File: config.mk
export PLATFORM = asap7
export DESIGN_NAME = spi_main
export DESIGN_NICKNAME = d
export VERILOG_FILES = /design/src/rtl/spi_pkg.sv /design/src/rtl/spi_phase_timer.sv /design/src/rtl/spi_main.sv
export SDC_FILE = /design/constraint.sdc
export NUM_CORES = 1
export LEC_CHECK = 0
export BUFFER_PORTS_ARGS = -buffer_cell BUFx4_ASAP7_75t_R
export CAP_MARGIN = 20
export CORE_MARGIN = 2
export CORE_UTILIZATION = 40
export CORNER = BC
export DETAILED_ROUTE_END_ITERATION = 8
export HOLD_SLACK_MARGIN = 8.0
export REMOVE_ABC_BUFFERS = 1
export SLEW_MARGIN = 15
export SYNTH_ARGS = -nofsm -noshare
export SYNTH_HDL_FRONTEND = slang
export SYNTH_SLANG_ARGS = --single-unit
File: constraint.sdc
# times in ps, capacitances in fF
create_clock -name clk -period 190 [get_ports clk]
set_input_delay 38 -clock clk [delete_from_list [all_inputs] [get_ports clk]]
set_output_delay 38 -clock clk [all_outputs]
set_load 1 [all_outputs]
File: src/rtl/spi_pkg.sv
// Shared types and limits for the SPI main controller.
package spi_pkg;

  localparam int unsigned SPI_MIN_CLK_DIV = 4;
  localparam int unsigned SPI_MIN_CS_IDLE = 2;

  typedef enum logic [2:0] {
    StIdle,
    StSetup,
    StHigh,
    StLow,
    StHold,
    StGap
  } spi_main_state_t;

endpackage

File: src/rtl/spi_phase_timer.sv
// Loadable down-counter; phase_done pulses for one cycle when a loaded count reaches zero.
module spi_phase_timer #(
  parameter int unsigned CNT_W = 3
) (
  input  logic             clk,
  input  logic             rst,
  input  logic             i_load,
  input  logic [CNT_W-1:0] i_load_val,
  output logic             o_phase_done
);

  logic [CNT_W-1:0] r_cnt;
  logic             r_run;

  always_ff @(posedge clk) begin
    if (rst) begin
      r_cnt <= '0;
      r_run <= 1'b0;
    end else if (i_load) begin
      r_cnt <= i_load_val;
      r_run <= 1'b1;
    end else if (r_run) begin
      if (r_cnt == '0) begin
        r_run <= 1'b0;
      end else begin
        r_cnt <= r_cnt - 1'b1;
      end
    end
  end

  assign o_phase_done = r_run && (r_cnt == '0);

endmodule

File: src/rtl/spi_main.sv
// SPI mode-0 initiator, MSB first, one word per chip-select assertion.
// Define SPI_MAIN_LOOPBACK_EN to sample out_bit instead of in_bit.
module spi_main
  import spi_pkg::*;
#(
  parameter int unsigned WORD_BITS = 8,
  parameter int unsigned CLK_DIV   = 4,
  parameter int unsigned CS_IDLE   = 4
) (
  input  logic                 clk,
  input  logic                 rst,
  output logic                 sck,
  output logic                 out_bit,
  input  logic                 in_bit,
  output logic                 cs,
  input  logic [WORD_BITS-1:0] tx_data,
  input  logic                 tx_valid,
  output logic                 tx_ready,
  output logic [WORD_BITS-1:0] rx_data,
  output logic                 rx_valid
);

  localparam int unsigned TMAX = (CLK_DIV > CS_IDLE) ? CLK_DIV : CS_IDLE;
  localparam int unsigned TW   = $clog2(TMAX) + 1;
  localparam int unsigned BW   = $clog2(WORD_BITS) + 1;

  if (CLK_DIV < SPI_MIN_CLK_DIV) begin : g_bad_clk_div
    $error("spi_main: CLK_DIV below minimum");
  end
  if (CS_IDLE < SPI_MIN_CS_IDLE) begin : g_bad_cs_idle
    $error("spi_main: CS_IDLE below minimum");
  end
  if (WORD_BITS < 2) begin : g_bad_word_bits
    $error("spi_main: WORD_BITS below 2");
  end

  spi_main_state_t      r_state, w_state_d;
  logic                 w_load;
  logic [TW-1:0]        w_load_val;
  logic                 w_phase_done;
  logic                 w_sample;
  logic [WORD_BITS-1:0] r_tx_shift, r_rx_shift, r_rx_data;
  logic [BW-1:0]        r_bit_cnt;
  logic                 r_cs, r_sck, r_out_bit, r_rx_valid;

`ifdef SPI_MAIN_LOOPBACK_EN
  assign w_sample = r_out_bit;
`else
  assign w_sample = in_bit;
`endif

  spi_phase_timer #(
    .CNT_W (TW)
  ) u_timer (
    .clk          (clk),
    .rst          (rst),
    .i_load       (w_load),
    .i_load_val   (w_load_val),
    .o_phase_done (w_phase_done)
  );

  always_comb begin
    w_state_d  = r_state;
    w_load     = 1'b0;
    w_load_val = TW'(CLK_DIV - 1);
    case (r_state)
      StIdle: if (tx_valid) begin
        w_state_d = StSetup;
        w_load    = 1'b1;
      end
      StSetup, StLow: if (w_phase_done) begin
        w_state_d = StHigh;
        w_load    = 1'b1;
      end
      StHigh: if (w_phase_done) begin
        w_state_d = (r_bit_cnt == '0) ? StHold : StLow;
        w_load    = 1'b1;
      end
      StHold: if (w_phase_done) begin
        w_state_d  = StGap;
        w_load     = 1'b1;
        w_load_val = TW'(CS_IDLE - 1);
      end
      StGap: if (w_phase_done) begin
        w_state_d = StIdle;
      end
      default: w_state_d = StIdle;
    endcase
  end

  // Pin values are registered from the next state so they change on the state edge.
  always_ff @(posedge clk) begin
    if (rst) begin
      r_state    <= StIdle;
      r_cs       <= 1'b1;
      r_sck      <= 1'b0;
      r_out_bit  <= 1'b0;
      r_rx_valid <= 1'b0;
      r_rx_data  <= '0;
      r_tx_shift <= '0;
      r_rx_shift <= '0;
      r_bit_cnt  <= '0;
    end else begin
      r_state    <= w_state_d;
      r_cs       <= !(w_state_d inside {StSetup, StHigh, StLow, StHold});
      r_sck      <= (w_state_d == StHigh);
      r_rx_valid <= (r_state == StHold) && w_phase_done;
      if (r_state == StIdle && tx_valid) begin
        r_tx_shift <= tx_data;
        r_out_bit  <= tx_data[WORD_BITS-1];
        r_bit_cnt  <= BW'(WORD_BITS - 1);
      end
      if (r_state == StHigh && w_phase_done && r_bit_cnt != '0) begin
        r_tx_shift <= r_tx_shift << 1;
        r_out_bit  <= r_tx_shift[WORD_BITS-2];
        r_bit_cnt  <= r_bit_cnt - 1'b1;
      end
      // Sample in the last cycle before each rising sck edge.
      if ((r_state == StSetup || r_state == StLow) && w_phase_done) begin
        r_rx_shift <= {r_rx_shift[WORD_BITS-2:0], w_sample};
      end
      if (r_state == StHold && w_phase_done) begin
        r_rx_data <= r_rx_shift;
      end
    end
  end

  assign tx_ready = (r_state == StIdle);
  assign sck      = r_sck;
  assign cs       = r_cs;
  assign out_bit  = r_out_bit;
  assign rx_data  = r_rx_data;
  assign rx_valid = r_rx_valid;

endmodule

==> results of run 1 <==
-- metal layers --
layer / part of all wire / wire length, um / vias up
M1: - / - / 790
M2: 0.45 / 210 / 963
M3: 0.43 / 197 / 75
M4: 0.095 / 44 / 17
M5: 0.024 / 11 / 0
M6: 0 / 0 / 0
M7: 0 / 0 / -
-- registers in the layout, summed over array words and instances (netlist names) --
| signal | cells |
|---|---|
| out_bit | 1 |
| r_bit_cnt | 4 |
| cs | 1 |
| u_timer.r_run | 1 |
| rx_valid | 1 |
| r_state | 3 |
| u_timer.r_cnt | 3 |
| r_tx_shift | 7 |
| rx_data | 8 |
| sck | 1 |
| r_rx_shift | 8 |
-- Yosys cell counts --
library cell / number
AND2x2_ASAP7_75t_R: 4
AND2x4_ASAP7_75t_R: 1
AND3x1_ASAP7_75t_R: 7
AND3x2_ASAP7_75t_R: 1
AND4x1_ASAP7_75t_R: 7
AND4x2_ASAP7_75t_R: 1
AND5x1_ASAP7_75t_R: 2
AO211x2_ASAP7_75t_R: 1
AO21x1_ASAP7_75t_R: 7
AO32x1_ASAP7_75t_R: 1
AOI211x1_ASAP7_75t_R: 1
AOI21x1_ASAP7_75t_R: 5
BUFx2_ASAP7_75t_R: 4
BUFx3_ASAP7_75t_R: 2
BUFx4f_ASAP7_75t_R: 2
BUFx6f_ASAP7_75t_R: 4
DFFHQNx1_ASAP7_75t_R: 38
INVx1_ASAP7_75t_R: 36
INVx2_ASAP7_75t_R: 1
INVx3_ASAP7_75t_R: 1
NAND2x1_ASAP7_75t_R: 26
NOR2x1_ASAP7_75t_R: 10
NOR3x1_ASAP7_75t_R: 1
OA211x2_ASAP7_75t_R: 17
OA21x2_ASAP7_75t_R: 11
OA31x2_ASAP7_75t_R: 1
OAI21x1_ASAP7_75t_R: 2
OAI22x1_ASAP7_75t_R: 7
OR2x2_ASAP7_75t_R: 2
OR3x2_ASAP7_75t_R: 1
OR4x1_ASAP7_75t_R: 3
OR5x1_ASAP7_75t_R: 2
-- cell usage in the layout (no fill, tap or decap), types with 3 or more instances in the layout --
master / synthesis / routed
AND2x2_ASAP7_75t_R: 4 / 4
AND3x1_ASAP7_75t_R: 7 / 7
AND4x1_ASAP7_75t_R: 7 / 7
AO21x1_ASAP7_75t_R: 7 / 7
AOI21x1_ASAP7_75t_R: 5 / 5
BUFx2_ASAP7_75t_R: 4 / 5
BUFx3_ASAP7_75t_R: 2 / 19
BUFx4_ASAP7_75t_R: 0 / 23
BUFx6f_ASAP7_75t_R: 4 / 6
DFFHQNx1_ASAP7_75t_R: 38 / 36
INVx1_ASAP7_75t_R: 36 / 36
INVx3_ASAP7_75t_R: 1 / 3
NAND2x1_ASAP7_75t_R: 26 / 26
NOR2x1_ASAP7_75t_R: 10 / 10
OA211x2_ASAP7_75t_R: 17 / 17
OA21x2_ASAP7_75t_R: 11 / 11
OAI22x1_ASAP7_75t_R: 7 / 7
OR4x1_ASAP7_75t_R: 3 / 3
-- through the flow --
stage               utilization  instances  power [W]
global placement          0.503        301   0.000479
global route              0.517        312   0.000653
finish                    0.517        312   0.000632
CTS                       0.514        310   0.000635
detailed placement        0.503        301   0.000478
floorplan                     -        197   0.000434
-- power by group through the flow --
stage,Clock (W),Combinational [W],Sequential (W)
2_1_floorplan,0,0.0000842,0.000350
3_3_place_gp,0,0.000131,0.000348
3_5_place_dp,0,0.000131,0.000348
4_1_cts,0.000167,0.000133,0.000336
5_1_grt,0.000177,0.000138,0.000337
6_report,0.000164,0.000132,0.000336
-- how the worst min path moves through the flow --
stage                       from                to  slack (ps)  cells past startpoint
floorplan                    rst  u_timer.r_cnt[0]          33                      1
global placement    r_bit_cnt[3]      r_bit_cnt[3]          37                      1
detailed placement  r_bit_cnt[3]      r_bit_cnt[3]          37                      1
CTS                          rst     u_timer.r_run           9                      2
global route                 rst     u_timer.r_run           8                      2
finish                       rst     u_timer.r_run          10                      2
-- cell families after synthesis --
family	share of synthesized area
buffers and inverters	0.112
AO/OA/AOI/OAI	0.235
flip-flops	0.414
AND/OR/NAND/NOR	0.239
-- final cells by class --
| class | instances | area (um2) |
|---|---|---|
| fill | 336 | 30.6 |
| multi-input combinational | 121 | 12.7 |
| sequential | 38 | 11.1 |
| timing repair buffer | 49 | 5.00 |
| inverter | 38 | 1.71 |
| tap | 58 | 1.69 |
| clock buffer | 5 | 0.365 |
| clock inverter | 3 | 0.248 |
-- what timing repair did --
action | CTS | global route
setup endpoints to repair | 1 | 2
setup buffers | 1 | 2
resized for setup | 0 | 3
hold endpoints to repair | 0 | 0
==> summary.md, run 1 <==
| Metric | Value |
|---|---|
| Result of the run | `finished clean` |
| Synth Cell Area | `26.8 um2` |
| Setup crit start | `u_timer.r_cnt[1]` |
| Worst Setup Slack, final | `6.74 ps` |
| Sequential-to-total area share from yosys stat | `0.414` |
| Final period utilization | `0.965` |
| TNS Setup | `0 ps` |
| Cts bufs inserted | `5` |
| Setup slack on the worst flop-to-flop path | `7 ps` |
| Crit. End Element | `register` |
| Data arrival time at the worst-slack endpoint | `216 ps` |
| Crit-path max FO | `10` |
| Weighted congestion reported at the end of routability-driven placement | `0.517` |
| P per Cell Area | `19300 mW/mm2` |
| Synthesized area per cell | `0.128 um2` |
| Detailed Place HPWL | `345 um` |
| Cell area after layout | `32.8 um2` |
| Worst IR Drop VDD | `3.86 mV` |
| Count of boundary I/O pins | `25` |
| Syn. warnings | `1` |
| Maximum Capacitance Violations | `0` |
| Average via count per standard cell | `5.91` |
| Buffers and inverters on the worst path | `0` |
| Final net count | `265` |
| Count of clock tree sinks | `38` |
| Count of distinct cell types in the synthesized netlist | `32` |
| CP Depth | `5` |
| Class of the tightest hold or removal check | `primary input to register` |
| Worst path top cell family by delay | `simple AND/OR/NAND/NOR gates` |
| Portion of total power attributed to the clock network | `0.259` |
| Routing layer with the top usage in global route | `M2` |
| Antenna Nets Post-Route | `0` |
| Setup skew after layout | `3.60 ps` |
| Crit path capture | `r_tx_shift[3]` |
| Library cell with the largest summed area after synthesis | `DFFHQNx1_ASAP7_75t_R` |
| Share of power burned in combinational logic | `0.209` |
| Count of inserted antenna diode cells | `0` |
| Pre-CTS WS | `2.03 ps` |
| Routed WL | `463 um` |
| Root Driver | `BUFx2_ASAP7_75t_R` |
| Total gr overflow | `0` |
| Required time at the worst-slack endpoint | `223 ps` |
| Setup Viol. Count Final | `0` |
| Worst Tran Pin Value | `41.9 ps` |
| Number of failing hold endpoints at the final stage | `0` |
| Number of buffers inserted for hold repair after clock tree synthesis | `0` |
| Static leakage | `22.0 nW` |
| Sequential share of power | `0.531` |
| Core Region | `63.4 um2` |
| Worst hold slack | `9.67 ps` |
| CP max-delay cell | `DFFHQNx2_ASAP7_75t_R` |
| Peak per-stage delay on the critical path | `53 ps` |
| Unrepaired setup endpoints after global routing | `no` |
| Area of the die | `148 um2` |
| Maximum clock rate | `5460 MHz` |
| Proportion of netlist area held by the largest area contributor | `0.414` |
| Number of register bits inferred by synthesis | `38` |
| Share of layout cells above drive strength 1 | `0.398` |
| Worst rel slew slack | `0.869` |
| Path depth of the worst reg2reg path | `5` |
| Startpoint type of the worst setup path | `register` |
| Clock-pin transition on the worst setup and hold timing paths | `30 ps` |
| Routed length per instance | `1.48 um` |
| Number of standard cells after synthesis | `209` |
| Pin count of the biggest net entering global routing | `32` |
| Placement-stage cell area | `31.9 um2` |
| Sw Pwr | `0.000194 W` |
| M4 Use GR | `0.0186` |
| Leading post-synthesis cells by cell area | `DFFHQNx1_ASAP7_75t_R 41%, NAND2x1_ASAP7_75t_R 8.5%, OA211x2_ASAP7_75t_R 7.4%` |
| Die extent in x | `12.2 um` |
| Total Routing Usage GR | `0.0388` |
| Count of TritonRoute iterations in the first routing pass | `4` |
| P_int | `0.000438 W` |
| Number of max-slew violations in the final report | `0` |
| Die height | `12.2 um` |
| Latest clock arrival within the worst-skew pair | `41 ps` |
| Global-route track usage on M2 | `0.0923` |
| PortBufs | `24` |
| Net Sw Frac | `0.307` |
| Via count of the first global-routing pass | `1689` |
| Ordered cell list for the critical path | `NAND2x1, OR5x1, OR2x2, OAI22x1, OA21x2` |
| Initial DRC Count | `51` |
| Startpoint of the most critical register-to-register path | `u_timer.r_cnt[1]` |
| Global-route wire length before repair | `768 um` |
| Total via count after detailed routing | `1845` |
| Initial standard-cell utilization of the core | `0.422` |
| Worst R2R End | `r_tx_shift[3]` |
| Number of remaining DRC errors | `0` |
| M3 Use GR | `0.0670` |
| Synthesis-to-finish area growth | `22.6%` |
| Number of rows in the core area | `29` |
| Crit Path Category | `register to register` |
| Clock tree from TritonCTS | `built` |
| Final period demand of the worst path | `183 ps` |
| H-tree depth | `2` |
| Buffer levels on the longest clock path | `2` |
Power figures use the tool's default switching activity.
==> run 2: changes to the inputs <==
Settings changed: BUFFER_PORTS_ARGS -buffer_cell BUFx4_ASAP7_75t_R to not set, DONT_BUFFER_PORTS set to 1, TNS_END_PERCENT set to 20.
==> run 2 against run 1 <==
Effect of this change: routed wire length fell by 1.5%; first-iteration DRC count rose by 25%; sequential power barely moved.
==> summary.md, run 2 (same netlist as run 1, synthesis figures left out) <==
| Metric | Value |
|---|---|
| PortBufs | `0 (-100%)` |
| Detailed Place HPWL | `352 um (+2.0%)` |
| Startpoint type of the worst setup path | `register` |
| Die extent in x | `12.2 um (unchanged)` |
| Routed length per instance | `1.57 um (+5.6%)` |
| Area of the die | `148 um2 (unchanged)` |
| Synthesis-to-finish area growth | `13.8%` |
| Pre-CTS WS | `3.90 ps (+1.87 ps)` |
| Setup Viol. Count Final | `0 (unchanged)` |
| Routing layer with the top usage in global route | `M2` |
| Die height | `12.2 um (unchanged)` |
| H-tree depth | `2 (unchanged)` |
| Count of boundary I/O pins | `25 (unchanged)` |
| Startpoint of the most critical register-to-register path | `u_timer.r_cnt[0]` |
| Clock-pin transition on the worst setup and hold timing paths | `30 ps (about the same)` |
| Maximum clock rate | `5480 MHz (+0.51%)` |
| Post-Layout Cell Count | `291 (-6.7%)` |
| Leading cell type in the layout, fill and taps excluded | `DFFHQNx1_ASAP7_75t_R` |
| Worst R2R End | `r_tx_shift[3]` |
| Count of TritonRoute iterations in the first routing pass | `3 (-1)` |
| Latest clock arrival within the worst-skew pair | `40 ps (about the same)` |
| Worst Tran Pin Value | `50.5 ps (+8.57 ps)` |
| Root Driver | `BUFx2_ASAP7_75t_R` |
| Fill cell count | `318 (-5.4%)` |
| Cts bufs inserted | `5 (unchanged)` |
| M4 Use GR | `0.0234 (+0.00478)` |
| Final period demand of the worst path | `182 ps (-0.923 ps)` |
| Crit. End Element | `register` |
| Required time at the worst-slack endpoint | `223 ps (about the same)` |
| Count of clock tree sinks | `38 (unchanged)` |
| Antenna Nets Post-Route | `0 (unchanged)` |
| Crit-path max FO | `10 (unchanged)` |
| Average via count per standard cell | `6.02 (+1.8%)` |
| Total Routing Usage GR | `0.0378 (-0.000963)` |
| Core Region | `63.4 um2 (unchanged)` |
| Hold Crit Start | `tx_data[5]` |
| Pin count of the biggest net entering global routing | `19 (-41%)` |
| Result of the run | `finished clean` |
| Setup skew after layout | `3.84 ps (+0.242 ps)` |
| Combined area of the multi-input logic cells | `12.7 um2 (unchanged)` |
| Count of inserted antenna diode cells | `0 (unchanged)` |
| Worst hold slack | `9.18 ps (-0.493 ps)` |
| Total area of sequential cells | `11.1 um2 (-0.26%)` |
| Weighted congestion reported at the end of routability-driven placement | `0.503 (-2.7%)` |
| Total via count after detailed routing | `1752 (-5.0%)` |
| Static leakage | `19.5 nW (-11%)` |
| # placed instances | `278 (-7.6%)` |
| Worst Setup Slack, final | `7.66 ps (+0.923 ps)` |
| Global-route wire length before repair | `746 um (-2.9%)` |
| Number of rows in the core area | `29 (unchanged)` |
| Cell count of the worst hold path | `3 (+1)` |
| Total gr overflow | `0 (unchanged)` |
| Number of failing hold endpoints at the final stage | `0 (unchanged)` |
| Worst rel slew slack | `0.842 (-0.0268)` |
| Final standard cell utilization of the core | `0.480 (-0.0372)` |
| Class of the tightest hold or removal check | `primary input to register` |
| P per Cell Area | `20200 mW/mm2 (+5.0%)` |
| Initial DRC Count | `64 (+25%)` |
| Hold-critical path endpoint | `r_tx_shift[5]` |
| Path depth of the worst reg2reg path | `5 (unchanged)` |
| Unrepaired setup endpoints after global routing | `no` |
| Share of layout cells above drive strength 1 | `0.335 (-0.0629)` |
| Setup repair bufs after CTS | `0 (-1)` |
| Initial standard-cell utilization of the core | `0.422 (unchanged)` |
| Setup slack on the worst flop-to-flop path | `8 ps (about the same)` |
| Most frequent cells in the layout | `38 x DFFHQNx1_ASAP7_75t_R, 36 x INVx1_ASAP7_75t_R, 26 x NAND2x1_ASAP7_75t_R` |
| Global-route track usage on M2 | `0.0804 (-0.0119)` |
| Final period utilization | `0.960 (-0.00486)` |
| M3 Use GR | `0.0705 (+0.00346)` |
| Routed WL | `456 um (-1.5%)` |
| Maximum Capacitance Violations | `0 (unchanged)` |
| Worst IR Drop VDD | `4.27 mV (+11%)` |
| Total chip power | `0.000616 W (-2.6%)` |
| Via count of the first global-routing pass | `1611 (-4.6%)` |
| Buffer levels on the longest clock path | `2 (unchanged)` |
| Final net count | `244 (-7.9%)` |
| Number of max-slew violations in the final report | `0 (unchanged)` |
| Data arrival time at the worst-slack endpoint | `215 ps (about the same)` |
| Number of remaining DRC errors | `0 (unchanged)` |
| Clock tree from TritonCTS | `built` |
| Crit Path Category | `register to register` |
==> run 2: worst max path at each step <==
stage / startpoint / end / slack [ps] / cells after the start
5_1_grt: u_timer.r_cnt[0] / r_tx_shift[3] / 1 / 5
3_3_place_gp: u_timer.r_cnt[0] / r_bit_cnt[1] / 5 / 5
2_1_floorplan: u_timer.r_run / u_timer.r_cnt[2] / -26 / 5
6_report: u_timer.r_cnt[0] / r_tx_shift[3] / 8 / 5
3_5_place_dp: u_timer.r_cnt[0] / r_bit_cnt[1] / 4 / 5
4_1_cts: u_timer.r_cnt[0] / r_tx_shift[3] / 7 / 5
==> run 2: critical path, cell delays in order, from the launching register on <==
cell and delay [ps]:
DFFHQNx1_ASAP7_75t_R 51, NAND2x1_ASAP7_75t_R 11, OR5x1_ASAP7_75t_R 43, OR2x2_ASAP7_75t_R 35, OAI22x1_ASAP7_75t_R 15, OA21x2_ASAP7_75t_R 18
==> run 2: through the flow <==
step / TNS (ps) / instance area (um2)
2_1_floorplan: -248 / 25.5
3_3_place_gp: 0 / 29.5
3_5_place_dp: 0 / 29.5
4_1_cts: 0 / 30.5
5_1_grt: 0 / 30.5
6_report: 0 / 30.5
==> run 2: layout make-up <==
class	count	area share
Tap cell	58	0.0555
Timing Repair Buffer	28	0.0876
Multi-Input combinational cell	121	0.417
Inverter	38	0.0560
Clock buffer	5	0.0120
Sequential cell	38	0.364
Clock inverter	3	0.00814
==> run 2: routing by layer <==
metal,wire length [um],vias up
M1,-,748
M2,190,925
M3,199,67
M4,52,12
M5,12,0
M6,0,0
M7,0,-
==> run 2: what timing repair did <==
action | CTS | global route
resized for setup | 0 | 0
hold endpoints to repair | 7 | 0
hold buffers | 5 | 0
==> run 2: where the power goes <==
group          internal, W  switching [W]  total, W
Sequential        0.000320      0.0000135  0.000334
Combinational    0.0000611      0.0000621  0.000123
Clock            0.0000466       0.000113  0.000159
Total             0.000428       0.000188  0.000616
